<file path="src/rtl/kernel_pkg.sv">
// Shared definitions for the 3x3 kernel sequencer: mux select codes, tap
// ordering, FSM states and default datapath widths.
package kernel_pkg;

    localparam int DW_DEF = 4;
    localparam int CW_DEF = 4;
    localparam int AW_DEF = 10;

    localparam int         N_TAPS   = 9;
    localparam logic [3:0] LAST_IDX = 4'd8;

    localparam logic [3:0] SEL_NONE = 4'b0000;
    localparam logic [3:0] SEL_TL   = 4'b0001;
    localparam logic [3:0] SEL_TR   = 4'b0010;
    localparam logic [3:0] SEL_BL   = 4'b0011;
    localparam logic [3:0] SEL_BR   = 4'b0100;
    localparam logic [3:0] SEL_R    = 4'b0101;
    localparam logic [3:0] SEL_L    = 4'b0110;
    localparam logic [3:0] SEL_T    = 4'b0111;
    localparam logic [3:0] SEL_B    = 4'b1000;
    localparam logic [3:0] SEL_C    = 4'b1111;

    typedef enum logic [1:0] {
        ST_IDLE,
        ST_RUN,
        ST_DONE
    } state_t;

    // Tap index order matches the coefficient address map.
    function automatic logic [3:0] idx_to_sel(input logic [3:0] idx);
        case (idx)
            4'd0:    return SEL_TL;
            4'd1:    return SEL_TR;
            4'd2:    return SEL_BL;
            4'd3:    return SEL_BR;
            4'd4:    return SEL_R;
            4'd5:    return SEL_L;
            4'd6:    return SEL_T;
            4'd7:    return SEL_B;
            4'd8:    return SEL_C;
            default: return SEL_NONE;
        endcase
    endfunction

endpackage

</file>
<file path="src/rtl/kernel_coef_bank.sv">
// Nine signed coefficients with a guarded write port and combinational read.
// A write landing on the same edge a window starts is shadowed for that window.
module kernel_coef_bank
    import kernel_pkg::*;
#(
    parameter int CW = CW_DEF
) (
    input  logic                 clk,
    input  logic                 rst_n,
    input  logic                 wr_en,
    input  logic [3:0]           wr_addr,
    input  logic [CW-1:0]        wr_data,
    input  logic                 snap,
    input  logic                 win_end,
    input  logic [3:0]           rd_idx,
    output logic signed [CW-1:0] rd_coef
);

    logic signed [CW-1:0] coef_q [N_TAPS];
    logic signed [CW-1:0] coef_d [N_TAPS];
    logic                 ovr_valid_q, ovr_valid_d;
    logic [3:0]           ovr_idx_q, ovr_idx_d;
    logic signed [CW-1:0] ovr_coef_q, ovr_coef_d;
    logic                 wr_ok;

    assign wr_ok = wr_en && (wr_addr <= LAST_IDX);

    always_comb begin
        coef_d      = coef_q;
        ovr_valid_d = ovr_valid_q;
        ovr_idx_d   = ovr_idx_q;
        ovr_coef_d  = ovr_coef_q;
        if (wr_ok) begin
            coef_d[wr_addr] = wr_data;
        end
        if (win_end) begin
            ovr_valid_d = 1'b0;
        end
        // Keep the pre-write value so the window starting now still sees it.
        if (snap && wr_ok) begin
            ovr_valid_d = 1'b1;
            ovr_idx_d   = wr_addr;
            ovr_coef_d  = coef_q[wr_addr];
        end
    end

    always_ff @(posedge clk) begin
        if (!rst_n) begin
            for (int i = 0; i < N_TAPS; i++) begin
                coef_q[i] <= '0;
            end
            ovr_valid_q <= 1'b0;
            ovr_idx_q   <= '0;
            ovr_coef_q  <= '0;
        end else begin
            coef_q      <= coef_d;
            ovr_valid_q <= ovr_valid_d;
            ovr_idx_q   <= ovr_idx_d;
            ovr_coef_q  <= ovr_coef_d;
        end
    end

    always_comb begin
        rd_coef = '0;
        if (rd_idx <= LAST_IDX) begin
            if (ovr_valid_q && (rd_idx == ovr_idx_q)) begin
                rd_coef = ovr_coef_q;
            end else begin
                rd_coef = coef_q[rd_idx];
            end
        end
    end

endmodule

</file>
<file path="src/rtl/kernel_seq_ctrl.sv">
// Walks the 3x3 neighbourhood mux through nine taps, multiply-accumulates each
// sample with its coefficient and offers one result per window on valid/ready.
module kernel_seq_ctrl
    import kernel_pkg::*;
#(
    parameter int DW = DW_DEF,
    parameter int CW = CW_DEF,
    parameter int AW = AW_DEF
) (
    input  logic          clk,
    input  logic          rst_n,
    input  logic          start,
    output logic          busy,
    output logic [3:0]    sel,
    input  logic [DW-1:0] k_d,
    input  logic          cfg_we,
    input  logic [3:0]    cfg_addr,
    input  logic [CW-1:0] cfg_data,
    output logic          out_valid,
    input  logic          out_ready,
    output logic [AW-1:0] out_data
);

    state_t               state_q, state_d;
    logic [3:0]           idx_q, idx_d;
    logic [3:0]           sel_q, sel_d;
    logic [AW-1:0]        acc_q, acc_d;
    logic [AW-1:0]        out_data_q, out_data_d;

    logic                 start_acc;
    logic                 handshake;
    logic signed [CW-1:0] coef;
    logic signed [CW+DW:0] k_ext, c_ext, prod;
    logic [AW-1:0]        prod_ext;
    logic [AW-1:0]        acc_sum;

    assign start_acc = (state_q == ST_IDLE) && start;
    assign handshake = (state_q == ST_DONE) && out_ready;

    kernel_coef_bank #(
        .CW (CW)
    ) u_coef_bank (
        .clk     (clk),
        .rst_n   (rst_n),
        .wr_en   (cfg_we && (state_q == ST_IDLE)),
        .wr_addr (cfg_addr),
        .wr_data (cfg_data),
        .snap    (start_acc),
        .win_end (handshake),
        .rd_idx  (idx_q),
        .rd_coef (coef)
    );

    // Sample is unsigned, so it gets a zero top bit before the signed multiply.
    assign k_ext    = signed'({{(CW + 1){1'b0}}, k_d});
    assign c_ext    = {{(DW + 1){coef[CW-1]}}, coef};
    assign prod     = k_ext * c_ext;
    assign prod_ext = {{(AW - CW - DW - 1){prod[CW+DW]}}, prod};
    assign acc_sum  = acc_q + prod_ext;

    always_ff @(posedge clk) begin
        if (!rst_n) begin
            state_q    <= ST_IDLE;
            idx_q      <= '0;
            sel_q      <= SEL_NONE;
            acc_q      <= '0;
            out_data_q <= '0;
        end else begin
            state_q    <= state_d;
            idx_q      <= idx_d;
            sel_q      <= sel_d;
            acc_q      <= acc_d;
            out_data_q <= out_data_d;
        end
    end

    always_comb begin
        state_d    = state_q;
        idx_d      = idx_q;
        acc_d      = acc_q;
        out_data_d = out_data_q;
        sel_d      = SEL_NONE;
        case (state_q)
            ST_IDLE: begin
                if (start) begin
                    state_d = ST_RUN;
                    idx_d   = '0;
                    acc_d   = '0;
                    sel_d   = idx_to_sel(4'd0);
                end
            end
            ST_RUN: begin
                acc_d = acc_sum;
                if (idx_q == LAST_IDX) begin
                    state_d    = ST_DONE;
                    out_data_d = acc_sum;
                end else begin
                    idx_d = idx_q + 4'd1;
                    sel_d = idx_to_sel(idx_q + 4'd1);
                end
            end
            ST_DONE: begin
                if (out_ready) begin
                    if (start) begin
                        state_d = ST_RUN;
                        idx_d   = '0;
                        acc_d   = '0;
                        sel_d   = idx_to_sel(4'd0);
                    end else begin
                        state_d = ST_IDLE;
                    end
                end
            end
            default: begin
                state_d = ST_IDLE;
            end
        endcase
    end

    always_comb begin
        busy      = (state_q != ST_IDLE);
        out_valid = (state_q == ST_DONE);
        sel       = sel_q;
        out_data  = out_data_q;
    end

endmodule

</file>
<file path="config.mk">
export PLATFORM = ihp-sg13g2
export DESIGN_NAME = kernel_seq_ctrl
export DESIGN_NICKNAME = d
export VERILOG_FILES = /design/src/rtl/kernel_pkg.sv /design/src/rtl/kernel_coef_bank.sv /design/src/rtl/kernel_seq_ctrl.sv
export SDC_FILE = /design/constraint.sdc
export NUM_CORES = 1
export LEC_CHECK = 0
export BUFFER_PORTS_ARGS = -buffer_cell sg13g2_buf_2
export CAP_MARGIN = 10
export CORE_UTILIZATION = 40
export DETAILED_ROUTE_END_ITERATION = 12
export PLACE_DENSITY = 0.69
export SYNTH_ARGS = -nofsm -noshare
export SYNTH_HDL_FRONTEND = slang
export SYNTH_SLANG_ARGS = --single-unit
</file>
<file path="constraint.sdc">
create_clock -name clk -period 8.15 [get_ports clk]
set_input_delay 0.4075 -clock clk [delete_from_list [all_inputs] [get_ports clk]]
set_output_delay 0.4075 -clock clk [all_outputs]
set_load 0.05 [all_outputs]
</file>
<file path="ihp-sg13g2_excerpts/config.mk">
# Some lines of ihp-sg13g2/config.mk
# A value set with ?= is a default, which the design's own settings replace.
export DONT_USE_CELLS += \
sg13g2_lgcp_1 \
sg13g2_sighold \
sg13g2_slgcp_1 \
sg13g2_dfrbp_2
export CORE_MARGIN ?= 17.5
export PLACE_DENSITY ?= 0.65
export MIN_ROUTING_LAYER    ?= Metal2
export MAX_ROUTING_LAYER    ?= Metal5
</file>
<file path="ihp-sg13g2_excerpts/tech.lef">
# Some lines of ihp-sg13g2/lef/sg13g2_tech.lef
LAYER Metal1
  TYPE ROUTING ;
  DIRECTION HORIZONTAL ;
  PITCH 0.42 ;
  WIDTH 0.16 ;
END Metal1
LAYER Metal2
  TYPE ROUTING ;
  DIRECTION VERTICAL ;
  PITCH 0.48 ;
  WIDTH 0.20 ;
END Metal2
LAYER Metal3
  TYPE ROUTING ;
  DIRECTION HORIZONTAL ;
  PITCH 0.42 ;
  WIDTH 0.20 ;
END Metal3
LAYER Metal4
  TYPE ROUTING ;
  DIRECTION VERTICAL ;
  PITCH 0.48 ;
  WIDTH 0.20 ;
END Metal4
LAYER Metal5
  TYPE ROUTING ;
  DIRECTION HORIZONTAL ;
  PITCH 0.42 ;
  WIDTH 0.20 ;
END Metal5
# Some lines of ihp-sg13g2/lef/sg13g2_stdcell.lef
SITE CoreSite
  CLASS CORE ;
  SIZE 0.48 BY 3.78 ;
END CoreSite
</file>
<file path="ihp-sg13g2_excerpts/setRC.tcl">
# Some lines of ihp-sg13g2/setRC.tcl
# kohm/um and pF/um, for estimates until the routed wires are extracted.
set_layer_rc -layer Metal2 -resistance 2.53519E-03 -capacitance 1.69121E-04
set_layer_rc -layer Metal3 -resistance 1.54329E-03 -capacitance 1.82832E-04
set_layer_rc -layer Metal4 -resistance 6.31424E-04 -capacitance 1.66454E-04
set_layer_rc -layer Metal5 -resistance 6.84051E-04 -capacitance 8.57431E-05
set_wire_rc -signal -resistance 2.07259E-03 -capacitance 1.73072E-04
set_wire_rc -clock -resistance 2.48603E-03 -capacitance 1.44812E-04
</file>
<file path="ihp-sg13g2_excerpts/cells.lib">
/* Excerpt of the cell library that the flow read, with its values unchanged. It holds, for a
   selection of cell families, the type with the most instances after synthesis of run 1. It also
   covers part of the worst setup path after layout of run 1. Some of that path's arcs have their
   delay table, with only the index points near the path's slews and loads. Where several tables fit
   an arc's edges, the slowest sets its delay; tables that set no delay on this path are left out.
   Everything else is left out. */
/* ihp-sg13g2/lib/sg13g2_stdcell_typ_1p20V_25C.lib */
library (sg13g2_stdcell_typ_1p20V_25C) {
  delay_model : table_lookup;
  capacitive_load_unit (1,pf);
  leakage_power_unit : "1pW";
  time_unit : "1ns";
  voltage_unit : "1V";
  input_threshold_pct_fall : 50;
  input_threshold_pct_rise : 50;
  nom_temperature : 25;
  nom_voltage : 1.2;
  output_threshold_pct_fall : 50;
  output_threshold_pct_rise : 50;
  slew_lower_threshold_pct_fall : 20;
  slew_lower_threshold_pct_rise : 20;
  slew_upper_threshold_pct_fall : 80;
  slew_upper_threshold_pct_rise : 80;
  operating_conditions (sg13g2_stdcell_typ_1p20V_25C) {
    process : 1;
    temperature : 25;
    voltage : 1.2;
  }
  lu_table_template (TIMING_DELAY_7x7ds1) {
    variable_1 : input_net_transition;
    variable_2 : total_output_net_capacitance;
  }
  cell (sg13g2_a21oi_1) {
    area : 9.072;
    cell_leakage_power : 114.477;
    pin (Y) {
      direction : "output";
      function : "!((A1*A2)+B1)";
    }
    pin (A1) {
      direction : "input";
      capacitance : 0.00301392;
    }
    pin (A2) {
      direction : "input";
      capacitance : 0.00304949;
    }
    pin (B1) {
      direction : "input";
      capacitance : 0.00287829;
    }
  }
  cell (sg13g2_a221oi_1) {
    area : 14.5152;
    pin (Y) {
      direction : "output";
      function : "!((A1*A2)+(B1*B2)+C1)";
      timing () {
        related_pin : "A2";
        timing_sense : negative_unate;
        timing_type : combinational;
        when : "(A1 * !B1 * !B2 * !C1)";
        cell_fall (TIMING_DELAY_7x7ds1) {
          index_1 ("0.0186, 0.0966, 0.174");
          index_2 ("0.001, 0.0234");
          values ( \
            "0.0552026, 0.155315", \
            "0.0883934, 0.192661", \
            "0.112074, 0.226075" \
          );
        }
      }
    }
    pin (A1) {
      direction : "input";
      capacitance : 0.00296655;
    }
    pin (A2) {
      direction : "input";
      capacitance : 0.00300247;
    }
    pin (B1) {
      direction : "input";
      capacitance : 0.00292453;
    }
    pin (B2) {
      direction : "input";
      capacitance : 0.00302059;
    }
    pin (C1) {
      direction : "input";
      capacitance : 0.0028559;
    }
  }
  cell (sg13g2_buf_1) {
    area : 7.2576;
    pin (X) {
      direction : "output";
      function : "A";
      timing () {
        related_pin : "A";
        timing_sense : positive_unate;
        timing_type : combinational;
        cell_rise (TIMING_DELAY_7x7ds1) {
          index_1 ("0.0966, 0.174, 0.3294");
          index_2 ("0.039, 0.0648");
          values ( \
            "0.192875, 0.26469", \
            "0.214343, 0.286279", \
            "0.246186, 0.317797" \
          );
        }
      }
    }
    pin (A) {
      direction : "input";
      capacitance : 0.00226339;
    }
  }
  cell (sg13g2_dfrbpq_1) {
    area : 48.9888;
    cell_leakage_power : 510.516;
    pin (Q) {
      direction : "output";
      function : "IQ";
    }
    pin (CLK) {
      direction : "input";
      capacitance : 0.00276968;
    }
    pin (D) {
      direction : "input";
      capacitance : 0.00141962;
    }
    pin (RESET_B) {
      direction : "input";
      capacitance : 0.00508666;
    }
    ff (IQ,IQN) {
      clear : "RESET_B'";
      clocked_on : "CLK";
      next_state : "D";
    }
  }
  cell (sg13g2_nand2_1) {
    area : 7.2576;
    cell_leakage_power : 81.2456;
    pin (Y) {
      direction : "output";
      function : "!(A*B)";
    }
    pin (A) {
      direction : "input";
      capacitance : 0.00288593;
    }
    pin (B) {
      direction : "input";
      capacitance : 0.00297812;
    }
  }
  cell (sg13g2_nand3_1) {
    area : 9.072;
    pin (Y) {
      direction : "output";
      function : "!(A*B*C)";
      timing () {
        related_pin : "B";
        timing_sense : negative_unate;
        timing_type : combinational;
        cell_rise (TIMING_DELAY_7x7ds1) {
          index_1 ("0.0186, 0.0966");
          index_2 ("0.001, 0.0234");
          values ( \
            "0.0295372, 0.0930953", \
            "0.057047, 0.136423" \
          );
        }
      }
    }
    pin (A) {
      direction : "input";
      capacitance : 0.00287977;
    }
    pin (B) {
      direction : "input";
      capacitance : 0.00300949;
    }
    pin (C) {
      direction : "input";
      capacitance : 0.00297917;
    }
  }
  cell (sg13g2_nor2_1) {
    area : 7.2576;
    cell_leakage_power : 82.9235;
    pin (Y) {
      direction : "output";
      function : "!(A+B)";
    }
    pin (A) {
      direction : "input";
      capacitance : 0.00304068;
    }
    pin (B) {
      direction : "input";
      capacitance : 0.00291906;
    }
  }
  cell (sg13g2_nor3_1) {
    area : 9.072;
    pin (Y) {
      direction : "output";
      function : "!(A+B+C)";
      timing () {
        related_pin : "B";
        timing_sense : negative_unate;
        timing_type : combinational;
        cell_fall (TIMING_DELAY_7x7ds1) {
          index_1 ("0.0966, 0.174");
          index_2 ("0.001, 0.0234");
          values ( \
            "0.0555303, 0.123415", \
            "0.071386, 0.158705" \
          );
        }
      }
    }
    pin (A) {
      direction : "input";
      capacitance : 0.00301098;
    }
    pin (B) {
      direction : "input";
      capacitance : 0.00302226;
    }
    pin (C) {
      direction : "input";
      capacitance : 0.00289876;
    }
  }
  cell (sg13g2_o21ai_1) {
    area : 9.072;
    cell_leakage_power : 126.64;
    pin (Y) {
      direction : "output";
      function : "!((A1+A2)*B1)";
      timing () {
        related_pin : "A2";
        timing_sense : negative_unate;
        timing_type : combinational;
        cell_fall (TIMING_DELAY_7x7ds1) {
          index_1 ("0.174, 0.3294, 0.6408");
          index_2 ("0.001, 0.0234, 0.039");
          values ( \
            "0.0752713, 0.197652, 0.26575", \
            "0.0903018, 0.244209, 0.320506", \
            "0.105905, 0.314431, 0.408094" \
          );
        }
      }
    }
    pin (A1) {
      direction : "input";
      capacitance : 0.00337155;
    }
    pin (A2) {
      direction : "input";
      capacitance : 0.0033406;
    }
    pin (B1) {
      direction : "input";
      capacitance : 0.00320963;
    }
  }
  cell (sg13g2_or4_1) {
    area : 14.5152;
    pin (X) {
      direction : "output";
      function : "(A+B+C+D)";
      timing () {
        related_pin : "B";
        timing_sense : positive_unate;
        timing_type : combinational;
        cell_fall (TIMING_DELAY_7x7ds1) {
          index_1 ("0.0186, 0.0966, 0.174");
          index_2 ("0.001, 0.0234");
          values ( \
            "0.181325, 0.268258", \
            "0.207851, 0.294941", \
            "0.227657, 0.315357" \
          );
        }
      }
    }
    pin (A) {
      direction : "input";
      capacitance : 0.00258785;
    }
    pin (B) {
      direction : "input";
      capacitance : 0.00249715;
    }
    pin (C) {
      direction : "input";
      capacitance : 0.00246439;
    }
    pin (D) {
      direction : "input";
      capacitance : 0.00238229;
    }
  }
}
</file>
The excerpt's cells in the synthesized netlist of run 1
instances and area
  cell type         count  total area (um^2)
  dfrbpq_1          75     3,674.2
  nand2_1           73     529.8
  a21oi_1           69     626.0
  nor2_1            64     464.5
  o21ai_1           43     390.1
  buf_1             43     312.1
  nand3_1           33     299.4
  nor3_1            22     199.6
  a221oi_1          15     217.7
  or4_1             3      43.5
  other types (29)  247    3,323.3
  total             687    10,080.2

Slew, load and delay along the final worst setup path of run 1
With extracted wires. A load is pins plus wire; the timer also models wire resistance, so a delay can differ from the table's value at that load.

launch
  path type = register -> register
  launch clock arrival = 0.2904 ns

arc by arc
  cell type  timing arc  edges         wire delay to the input (ns)  slew at the input (ns)  load capacitance (pF)  arc delay (ns)
  dfrbpq_1   CLK to Q    rise to rise  0.0000                        0.0273                  0.0329                 0.2519
  buf_1      A to X      rise to rise  0.0002                        0.1388                  0.0443                 0.2191
  buf_1      A to X      rise to rise  0.0004                        0.1855                  0.0572                 0.2672
  mux2_1     S to X      rise to fall  0.0000                        0.2375                  0.0061                 0.2206
  o21ai_1    A2 to Y     fall to rise  0.0001                        0.0432                  0.0099                 0.1309
  nor3_1     B to Y      rise to fall  0.0001                        0.1297                  0.0110                 0.0961
  a221oi_1   A1 to Y     fall to rise  0.0002                        0.0636                  0.0242                 0.3321
  nor4_1     D to Y      rise to fall  0.0003                        0.3554                  0.0090                 0.1314
  nor4_2     B to Y      fall to rise  0.0002                        0.1008                  0.0310                 0.3136
  a21o_2     A1 to X     rise to rise  0.0004                        0.3099                  0.0278                 0.2343
  a221oi_1   A2 to Y     rise to fall  0.0004                        0.0774                  0.0068                 0.1069
  nor4_2     B to Y      fall to rise  0.0001                        0.0921                  0.0133                 0.2041
  nand4_1    A to Y      rise to fall  0.0002                        0.1704                  0.0083                 0.1658
  a221oi_1   B1 to Y     fall to rise  0.0001                        0.1407                  0.0173                 0.2843
  o21ai_1    A2 to Y     rise to fall  0.0003                        0.2775                  0.0209                 0.2125
  mux2_2     S to X      fall to fall  0.0003                        0.1735                  0.0206                 0.2188
  or4_1      B to X      fall to fall  0.0003                        0.0617                  0.0045                 0.2097
  nand3_1    B to Y      fall to rise  0.0000                        0.0460                  0.0027                 0.0444

at the end point
  data arrival time = 3.9377 ns
  data required time = 8.3239 ns
  setup slack = 4.3861 ns

==> impl_metrics.tcl, run 1 <==
set metrics [dict create \
    violations "max-fanout violations" \
    synth_warnings 1 \
    synth_cell_types 39 \
    dieArea_sq_um 37500 \
    crit_buf_inv 2 \
    rsz0062_at_grt "no" \
    cts_made_buffers 17 \
    drt_iter0_drc 327 \
    critPathTopFamily "compound AO/OA/AOI/OAI gates" \
    dp_slack_ps 4440 \
    startpoint "idx_q[1]" \
    synth_top_cells_by_count "dfrbpq_1, nand2_1, a21oi_1" \
    fin_tns_setup_ps 0 \
    slowest_stage "a221oi_1" \
    synth_cells 687 \
    drv_fanout 1 \
    grt_first_pass_wirelength_um 31300 \
    nets 812 \
    synth.avg_cell_area_sq_um 14.7 \
    clockPowerShare_pct 40.7 \
    synth_compound_area_share_pct 15.7 \
    ys_seq_area_share_pct 36.4 \
    fp-row-count 41 \
    routed_wl_um 19600 \
    fp.dieW_um 194 \
    hold_path_startpoint "cfg_data[0]" \
    intPower_w 0.000841 \
    die_y_um 194 \
    vias 5042 \
    finalSetupViolCount 0 \
    start_kind "register" \
    required_ps 8320 \
    clockBufferDepth 2 \
    ir_drop_mv 1.58 \
    cts_root_buffer "buf_8" \
    clock.fmax_mhz 266 \
    synth_top_cells_by_area "dfrbpq_1, a21oi_1, mux4_1, nand2_1, nor2_1" \
    post_drt_wl_per_cell_um 24.6 \
    clk_latency_ps 310 \
    wl_metal2_um 9990 \
    min_period_ps 3760 \
    initial_core_util_pct 41.1 \
    slew_viol_final 0 \
    period_share_pct 46.2 \
    timing.final.hold_violations 0 \
    outcome "finished, violations left" \
    switchingPower_w 0.000186 \
    post_cts_resized 0 \
    syn_to_final_growth_pct 13.0 \
    grt_usage_pct 7.22 \
    hold_buffers 0 \
    synthXorXnorAreaFrac_pct 3.74 \
    arrival_ps 3940 \
    wl_metal3_um 8790 \
    drv_cap 0 \
    tightest_slew_ps 639 \
    fin_skew_ps 22.7 \
    powerDensity_nw_per_um2 90.3 \
    viasPerCell 6.32 \
    tap_cells 0 \
    timing.critical_path.cells "buf_1 > buf_1 > mux2_1 > o21ai_1 > nor3_1 > a221oi_1 > nor4_1 > nor4_2 > a21o_2 > a221oi_1 > nor4_2 > nand4_1 > a221oi_1 > o21ai_1 > mux2_2 > or4_1 > nand3_1" \
    grt_max_degree 17 \
    htree_levels 4 \
    critical_path_peak_fanout 8 \
    final_cell_area_sq_um 11400 \
    clkTransAtPathRegs_ps 30 \
    first_pass_iters 7 \
    synth_ff_type "dfrbpq_1" \
    r2r_start "idx_q[1]" \
    min_path_type "in2reg" \
    grt_pass1_vias 4972 \
    io_pins 33 \
    critical_path.endpoint_type "register" \
    post-route-util_pct 46.4 \
    placed_cell_area_sq_um 10600 \
    seqPwrFrac_pct 50.3 \
    dp_hpwl_um 15500 \
    gp_congestion 0.489 \
    diodes 0 \
    fillers 1492 \
    grt_overflow 0 \
    synthMuxAreaShare_pct 9.83 \
    fin_hold_ws_ps 301 \
    antenna_left 0 \
    cts_tree "built" \
    switching_share_pct 18.1 \
    synthDominantCellAreaShare_pct 36.4 \
    cts_setup_buffers 0 \
    synth_comb_area_leader "simple AND/OR/NAND/NOR gates" \
    p_leak_nw 869 \
    slowest_delay_ps 330 \
    wl_metal4_um 802 \
    crit_top_cell "a221oi_1" \
    worst_slack_ps 4390 \
    cts_sinks 75 \
    syn-cell-area_sq_um 10100 \
    synth-seq-cells 75 \
    drc_errors 0 \
    antenna_found_initial 0 \
    synth-simple-area-share_pct 27.1 \
    drive_gt1_share_pct 7.64 \
    p_comb_share_pct 9.1 \
    critical_path_class "reg2reg" \
    yosysTopAreaCell "dfrbpq_1" \
    relSlewSlack_pct 74.5 \
    io_buffers 32 \
    yosys.cell_count.top_type "dfrbpq_1" \
    core_sq_um 24500 \
]
==> per-layer routing <==
layer   track usage [%]  part of all wire, %  vias to the layer above
Metal4           0.0711                  4.1                        5
Metal1                -                    -                     2637
Metal5                0                 0.11                        -
Metal3             11.6                   45                      146
Metal2             17.8                   51                     2254
==> registers in the layout, summed over array words and instances, names as in the netlist <==
signal / cells
acc_q: 10
idx_q: 4
out_data: 10
sel: 4
state_q: 2
u_coef_bank.coef_q: 36
u_coef_bank.ovr_coef_q: 4
u_coef_bank.ovr_idx_q: 4
u_coef_bank.ovr_valid_q: 1
==> power by group through the flow <==
stage	clock (W)	combinational [W]	sequential (W)
final	0.000418	0.0000933	0.000517
after floorplan	0	0.0000776	0.000518
after detailed placement	0	0.0000915	0.000521
after global routing	0.000442	0.000103	0.000517
after global placement	0	0.0000915	0.000521
after CTS	0.000425	0.0000921	0.000517
==> worst paths after layout <==
kind | to | slack, ps | cells past startpoint
setup reg to reg | out_data[9] | 4390 | 17
hold / removal | u_coef_bank.coef_q[8] | 300 | 3
hold reg to reg | out_data[4] | 300 | 2
setup / recovery | out_data[9] | 4390 | 17
==> final cells by class <==
class	instances	area [sq um]	share of cell area, %
Sequential cell	75	3670	32.2
Clock inverter	5	27.2	0.239
Clock buffer	17	749	6.58
Timing Repair Buffer	75	602	5.29
Inverter	21	114	1.00
Tie cell	75	544	4.78
Multi-Input combinational cell	530	5680	49.9
==> logic make-up (layout without fill, tap and decap cells) <==
family                 after synthesis  count (layout)
XOR/XNOR                            26              26
other                                1              75
AND/OR/NAND/NOR                    308             308
buffers and inverters               81             118
AO/OA/AOI/OAI                      157             157
multiplexers                        39              39
flip-flops                          75              75
==> through the flow <==
step           std cells  total power, W
2_1_floorplan        761        0.000596
5_1_grt              798         0.00106
3_5_place_dp         776        0.000613
3_3_place_gp         776        0.000613
6_report             798         0.00103
4_1_cts              798         0.00103
==> tightest hold or removal path, cell delays in order <==
cell and delay, ps:
buf_2 80, nand2_1 40, a21oi_1 50
==> cells in the final DEF, fill, tap and decap left out, types with 20 or more instances in the layout <==
| cell | synthesis | layout |
|---|---|---|
| o21ai_1 | 43 | 43 |
| and2_1 | 28 | 28 |
| nand2_1 | 73 | 73 |
| tiehi | 1 | 75 |
| buf_1 | 43 | 43 |
| nor2_1 | 64 | 64 |
| mux2_1 | 23 | 23 |
| xnor2_1 | 20 | 20 |
| inv_1 | 21 | 26 |
| dfrbpq_1 | 75 | 75 |
| buf_2 | 6 | 32 |
| nand2b_1 | 27 | 27 |
| a21oi_1 | 69 | 69 |
| nor3_1 | 22 | 22 |
| nand3_1 | 33 | 33 |
Note: power is estimated with default switching activity, not from simulation.
==> inputs of run 2 (changes only) <==
ABC_AREA = 1   (was default)
clock period = 3.74 ns   (was 8.15 ns; I/O delays follow)
==> impl_metrics.tcl, run 2 <==
set metrics [dict create \
    arrival_ps 3400 \
    cts_sinks 75 \
    yosysTopAreaCell "dfrbpq_1" \
    grt_pass1_vias 4504 \
    viasPerCell 5.68 \
    cts_root_buffer "buf_8" \
    r2r_start "idx_q[1]" \
    relSlewSlack_pct 86.0 \
    grt_overflow 0 \
    finalSetupViolCount 0 \
    dieArea_sq_um 32900 \
    start_kind "register" \
    synth_warnings 1 \
    synth_top_cells_by_count "inv_1, a21oi_1, dfrbpq_1" \
    nets 764 \
    wl_metal2_um 8400 \
    hold_buffers 0 \
    cts_setup_buffers 0 \
    grt_busiest_layer "Metal2" \
    crit_top_cell "nand2_2" \
    grt_usage_pct 7.00 \
    outcome "finished, violations left" \
    synth.avg_cell_area_sq_um 13.6 \
    regMostFlops "u_coef_bank.coef_q" \
    fillers 1265 \
    clockPowerShare_pct 41.5 \
    antenna_left 0 \
    switching_share_pct 17.5 \
    htree_levels 4 \
    fp.dieW_um 181 \
    antenna_found_initial 0 \
    cts_tree "built" \
    timing.final.hold_violations 0 \
    grtUsagemetal2_pct 17.6 \
    dp_hpwl_um 13100 \
    slowest_delay_ps 310 \
    syn_to_final_growth_pct 16.8 \
    p_comb_share_pct 7.4 \
    yosys.cell_count.top_type "inv_1" \
    powerDensity_nw_per_um2 219 \
    synth-seq-cells 75 \
    gp_congestion 0.526 \
    routed_wl_um 16300 \
    holdPathStages 3 \
    synthDominantCellAreaShare_pct 42.8 \
    synth_ff_type "dfrbpq_1" \
    largest_reg_flops 36 \
    min_period_ps 3240 \
    total_power_w 0.00219 \
    drive_gt1_share_pct 12.5 \
    initial_core_util_pct 40.9 \
    grt_first_pass_wirelength_um 27100 \
    min_path_type "in2reg" \
    slowest_stage "dfrbpq_1" \
    clkTransAtPathRegs_ps 30 \
    startpoint "idx_q[1]" \
    critical_path_peak_fanout 7 \
    syn-cell-area_sq_um 8580 \
    drc_errors 0 \
    use_metal3_pct 11.1 \
    fp-row-count 38 \
    switchingPower_w 0.000384 \
    first_pass_iters 4 \
    cts_made_buffers 17 \
    grt_max_degree 17 \
    violations "max-fanout violations" \
    r2r_cells 31 \
    intPower_w 0.00181 \
    fin_skew_ps 10.1 \
    critical_path_class "reg2reg" \
    io_pins 33 \
    wl_metal4_um 646 \
    synth_top_cells_by_area "dfrbpq_1, a21oi_1, o21ai_1, inv_1, nand2_1" \
    period_share_pct 86.6 \
    post_drt_wl_per_cell_um 21.7 \
    fin_tns_setup_ps 0 \
    tightest_slew_ps 351 \
    clockBufferDepth 2 \
    synth_cell_types 29 \
    final_common_cell "inv_1" \
    p_leak_nw 729 \
    r2r_setup_slack_ps 500 \
    drt_iter0_drc 235 \
    drv_fanout 1 \
    post_cts_resized 0 \
    drv_cap 0 \
    grt_use_metal4_pct 0.109 \
    clk_latency_ps 300 \
    tap_cells 0 \
    ir_drop_mv 2.51 \
    wl_metal3_um 7180 \
    rsz0062_at_grt "no" \
    synth_cells 630 \
    slew_viol_final 0 \
    die_y_um 181 \
    layout_common_cells "inv_1, a21oi_1, dfrbpq_1, tiehi" \
    seqPwrFrac_pct 51.1 \
    io_buffers 32 \
    vias 4259 \
    ys_seq_area_share_pct 42.8 \
    diodes 0 \
    r2r_end "acc_q[9]" \
    core_sq_um 21000 \
    required_ps 3910 \
    hold_path_startpoint "rst_n" \
    min_to "u_coef_bank.coef_q[25]" \
    clock.fmax_mhz 309 \
    critical_path.endpoint_type "register" \
]
-- run 2: kinds of logic (layout without fill, tap and decap cells) --
family / Yosys count / after routing / share of synthesized area [%]
buf+inv: 124 / 170 / 10.3
compound gates: 179 / 179 / 19.8
flops: 75 / 75 / 42.8
other cells: 1 / 75 / 0.0846
xor+xnor: 29 / 29 / 4.91
simple gates: 222 / 222 / 22.0
-- run 2: cell type report --
class                      count  area, sq um  share of cell area, %
multi-input combinational    430         4010                   40.1
sequential                    75         3670                   36.7
clock buffer                  17          749                   7.48
tie                           75          544                   5.43
inverter                      91          537                   5.36
timing repair buffer          57          472                   4.71
clock inverter                 5         27.2                  0.272
-- run 2: per-layer routing --
layer / vias to the layer above / part of all wire [%]
Metal1: 2281 / -
Metal3: 116 / 44
Metal5: - / 0.13
Metal4: 4 / 4.0
Metal2: 1858 / 52
-- run 2: worst max-delay path by stage --
stage | slack (ps) | end
global route | 170 | out_data[9]
global placement | 680 | out_data[9]
detailed placement | 560 | out_data[9]
floorplan | 1260 | acc_q[9]
CTS | 520 | acc_q[9]
finish | 500 | acc_q[9]
-- run 2: through the flow --
step	hold WS (ps)	setup slack, ps	cell area [sq um]	util, %	cells
6_report	97.6	500	10000	47.8	750
5_1_grt	94.9	173	10000	47.8	750
4_1_cts	82.2	518	10000	47.8	750
3_5_place_dp	282	564	9240	44.1	728
3_3_place_gp	286	679	9240	44.1	728
2_1_floorplan	268	1260	9120	-	704
-- run 2: worst max-delay path, delay by kind of cell, from the launching register on --
kind | cells | cell delay [ps]
AOI/OAI and AO/OA | 4 | 420
and+or+nand+nor | 22 | 1760
DFF | 1 | 310
xor gates and xnor gates | 1 | 170
buffers and inverters | 4 | 440
-- run 2: power groups by stage --
stage	Clock, W	Sequential, W	Combinational [W]
2_1_floorplan	0	0.00113	0.000121
3_3_place_gp	0	0.00113	0.000156
3_5_place_dp	0	0.00113	0.000159
4_1_cts	0.000922	0.00112	0.000160
5_1_grt	0.000951	0.00112	0.000182
6_report	0.000908	0.00112	0.000162
==> inputs of run 3 (changes only) <==
BUFFER_PORTS_ARGS = -buffer_cell sg13g2_buf_1   (was -buffer_cell sg13g2_buf_2)
==> impl_metrics.tcl, run 3 (synthesized netlist as in run 2, its figures left out) <==
set metrics [dict create \
    outcome "finished, violations left" \
    violations "max-fanout violations" \
    dp_hpwl_um 13300 \
    grt_max_degree 17 \
    syn_to_final_growth_pct 16.2 \
    fp-row-count 38 \
    rsz0062_at_grt "no" \
    fp.dieW_um 181 \
    core_sq_um 21000 \
    min_period_ps 3130 \
    layout_common_cells "inv_1, a21oi_1, dfrbpq_1, tiehi" \
    hold_buffers 0 \
    vias 4346 \
    slowest_delay_ps 190 \
    clock.fmax_mhz 320 \
    drv_cap 0 \
    final_common_cell "inv_1" \
    fin_skew_ps 8.22 \
    drt_iter0_drc 266 \
    min_path_type "in2reg" \
    ir_drop_mv 16.4 \
    clkTransAtPathRegs_ps 30 \
    required_ps 3910 \
    io_buffers 32 \
    tap_cells 0 \
    crit_top_cell "nand2_2" \
    routed_wl_um 16700 \
    finalSetupViolCount 0 \
    largest_reg_flops 36 \
    tightest_slew_ps 390 \
    critical_path_peak_fanout 8 \
    grt_first_pass_wirelength_um 27300 \
    die_y_um 181 \
    critPathTopFamily "simple AND/OR/NAND/NOR gates" \
    clk_latency_ps 300 \
    viasPerCell 5.79 \
    cts_setup_buffers 0 \
    p_leak_nw 725 \
    post_drt_wl_per_cell_um 22.2 \
    dieArea_sq_um 32900 \
    relSlewSlack_pct 84.5 \
    slew_viol_final 0 \
    diodes 0 \
    cts_sinks 75 \
    start_kind "register" \
    regMostFlops "u_coef_bank.coef_q" \
    drc_errors 0 \
    cts_made_buffers 17 \
    arrival_ps 3300 \
    cts_root_buffer "buf_8" \
    timing.final.hold_violations 0 \
    drive_gt1_share_pct 8.26 \
    clockBufferDepth 2 \
    io_pins 33 \
    initial_core_util_pct 40.9 \
    powerDensity_nw_per_um2 220 \
    drv_fanout 1 \
    post_cts_resized 0 \
    antenna_left 0 \
    stdcell_count 751 \
    first_pass_iters 4 \
    antenna_found_initial 0 \
    fin_tns_setup_ps 0 \
    place_inst 729 \
    period_share_pct 83.6 \
    htree_levels 4 \
    critical_path_class "reg2reg" \
    nets 765 \
    grt_pass1_vias 4430 \
    critical_path.endpoint_type "register" \
    slowest_stage "buf_1" \
    gp_congestion 0.494 \
    grt_overflow 0 \
    grt_usage_pct 7.13 \
    crit_buf_inv 2 \
    cts_tree "built" \
]
-- run 3: power breakdown --
group / switching (W) / internal (W)
Combinational: 0.000112 / 0.0000496
Clock: 0.000268 / 0.000643
Sequential: 0.00000826 / 0.00111
-- run 3: area by class of cell --
cell class,count,area (sq um)
Multi-Input combinational cell,430,4010
Sequential cell,75,3670
Clock inverter,5,27.2
Timing Repair Buffer,58,421
Fill cell,1298,11000
Inverter,91,537
Tie cell,75,544
Clock buffer,17,749
-- run 3: final timing paths --
kind                     from                endpoint  slack (ps)  depth (start not counted)
setup / recovery     idx_q[0]                acc_q[9]         610                         33
hold / removal    cfg_data[2]  u_coef_bank.coef_q[10]         130                          3
setup reg to reg     idx_q[0]                acc_q[9]         610                         33
hold reg to reg      acc_q[3]                acc_q[3]         300                          2
-- run 3: stage by stage --
step,total power [W],instance area (sq um),setup slack [ps],util [%],hold WS [ps]
global route,0.00226,9960,277,47.5,125
CTS,0.00221,9960,636,47.5,118
global placement,0.00128,9190,782,43.8,284
floorplan,0.00125,9120,1260,-,268
finish,0.00219,9960,612,47.5,134
detailed placement,0.00129,9190,659,43.8,290
-- run 3: worst reg2reg max path, delay by kind of cell (launching register included) --
kind	cells	stage delay [ps]
AO/OA/AOI/OAI	2	260
XOR/XNOR	1	160
buffers and inverters	2	380
flip-flops	1	170
AND/OR/NAND/NOR	28	2040
-- run 3: routing by layer --
| layer | vias to the layer above | GRT usage [%] | wire, um |
|---|---|---|---|
| Metal1 | 2280 | - | - |
| Metal5 | - | 0 | 4 |
| Metal3 | 117 | 11.0 | 7370 |
| Metal4 | 2 | 0 | 598 |
| Metal2 | 1947 | 18.3 | 8690 |
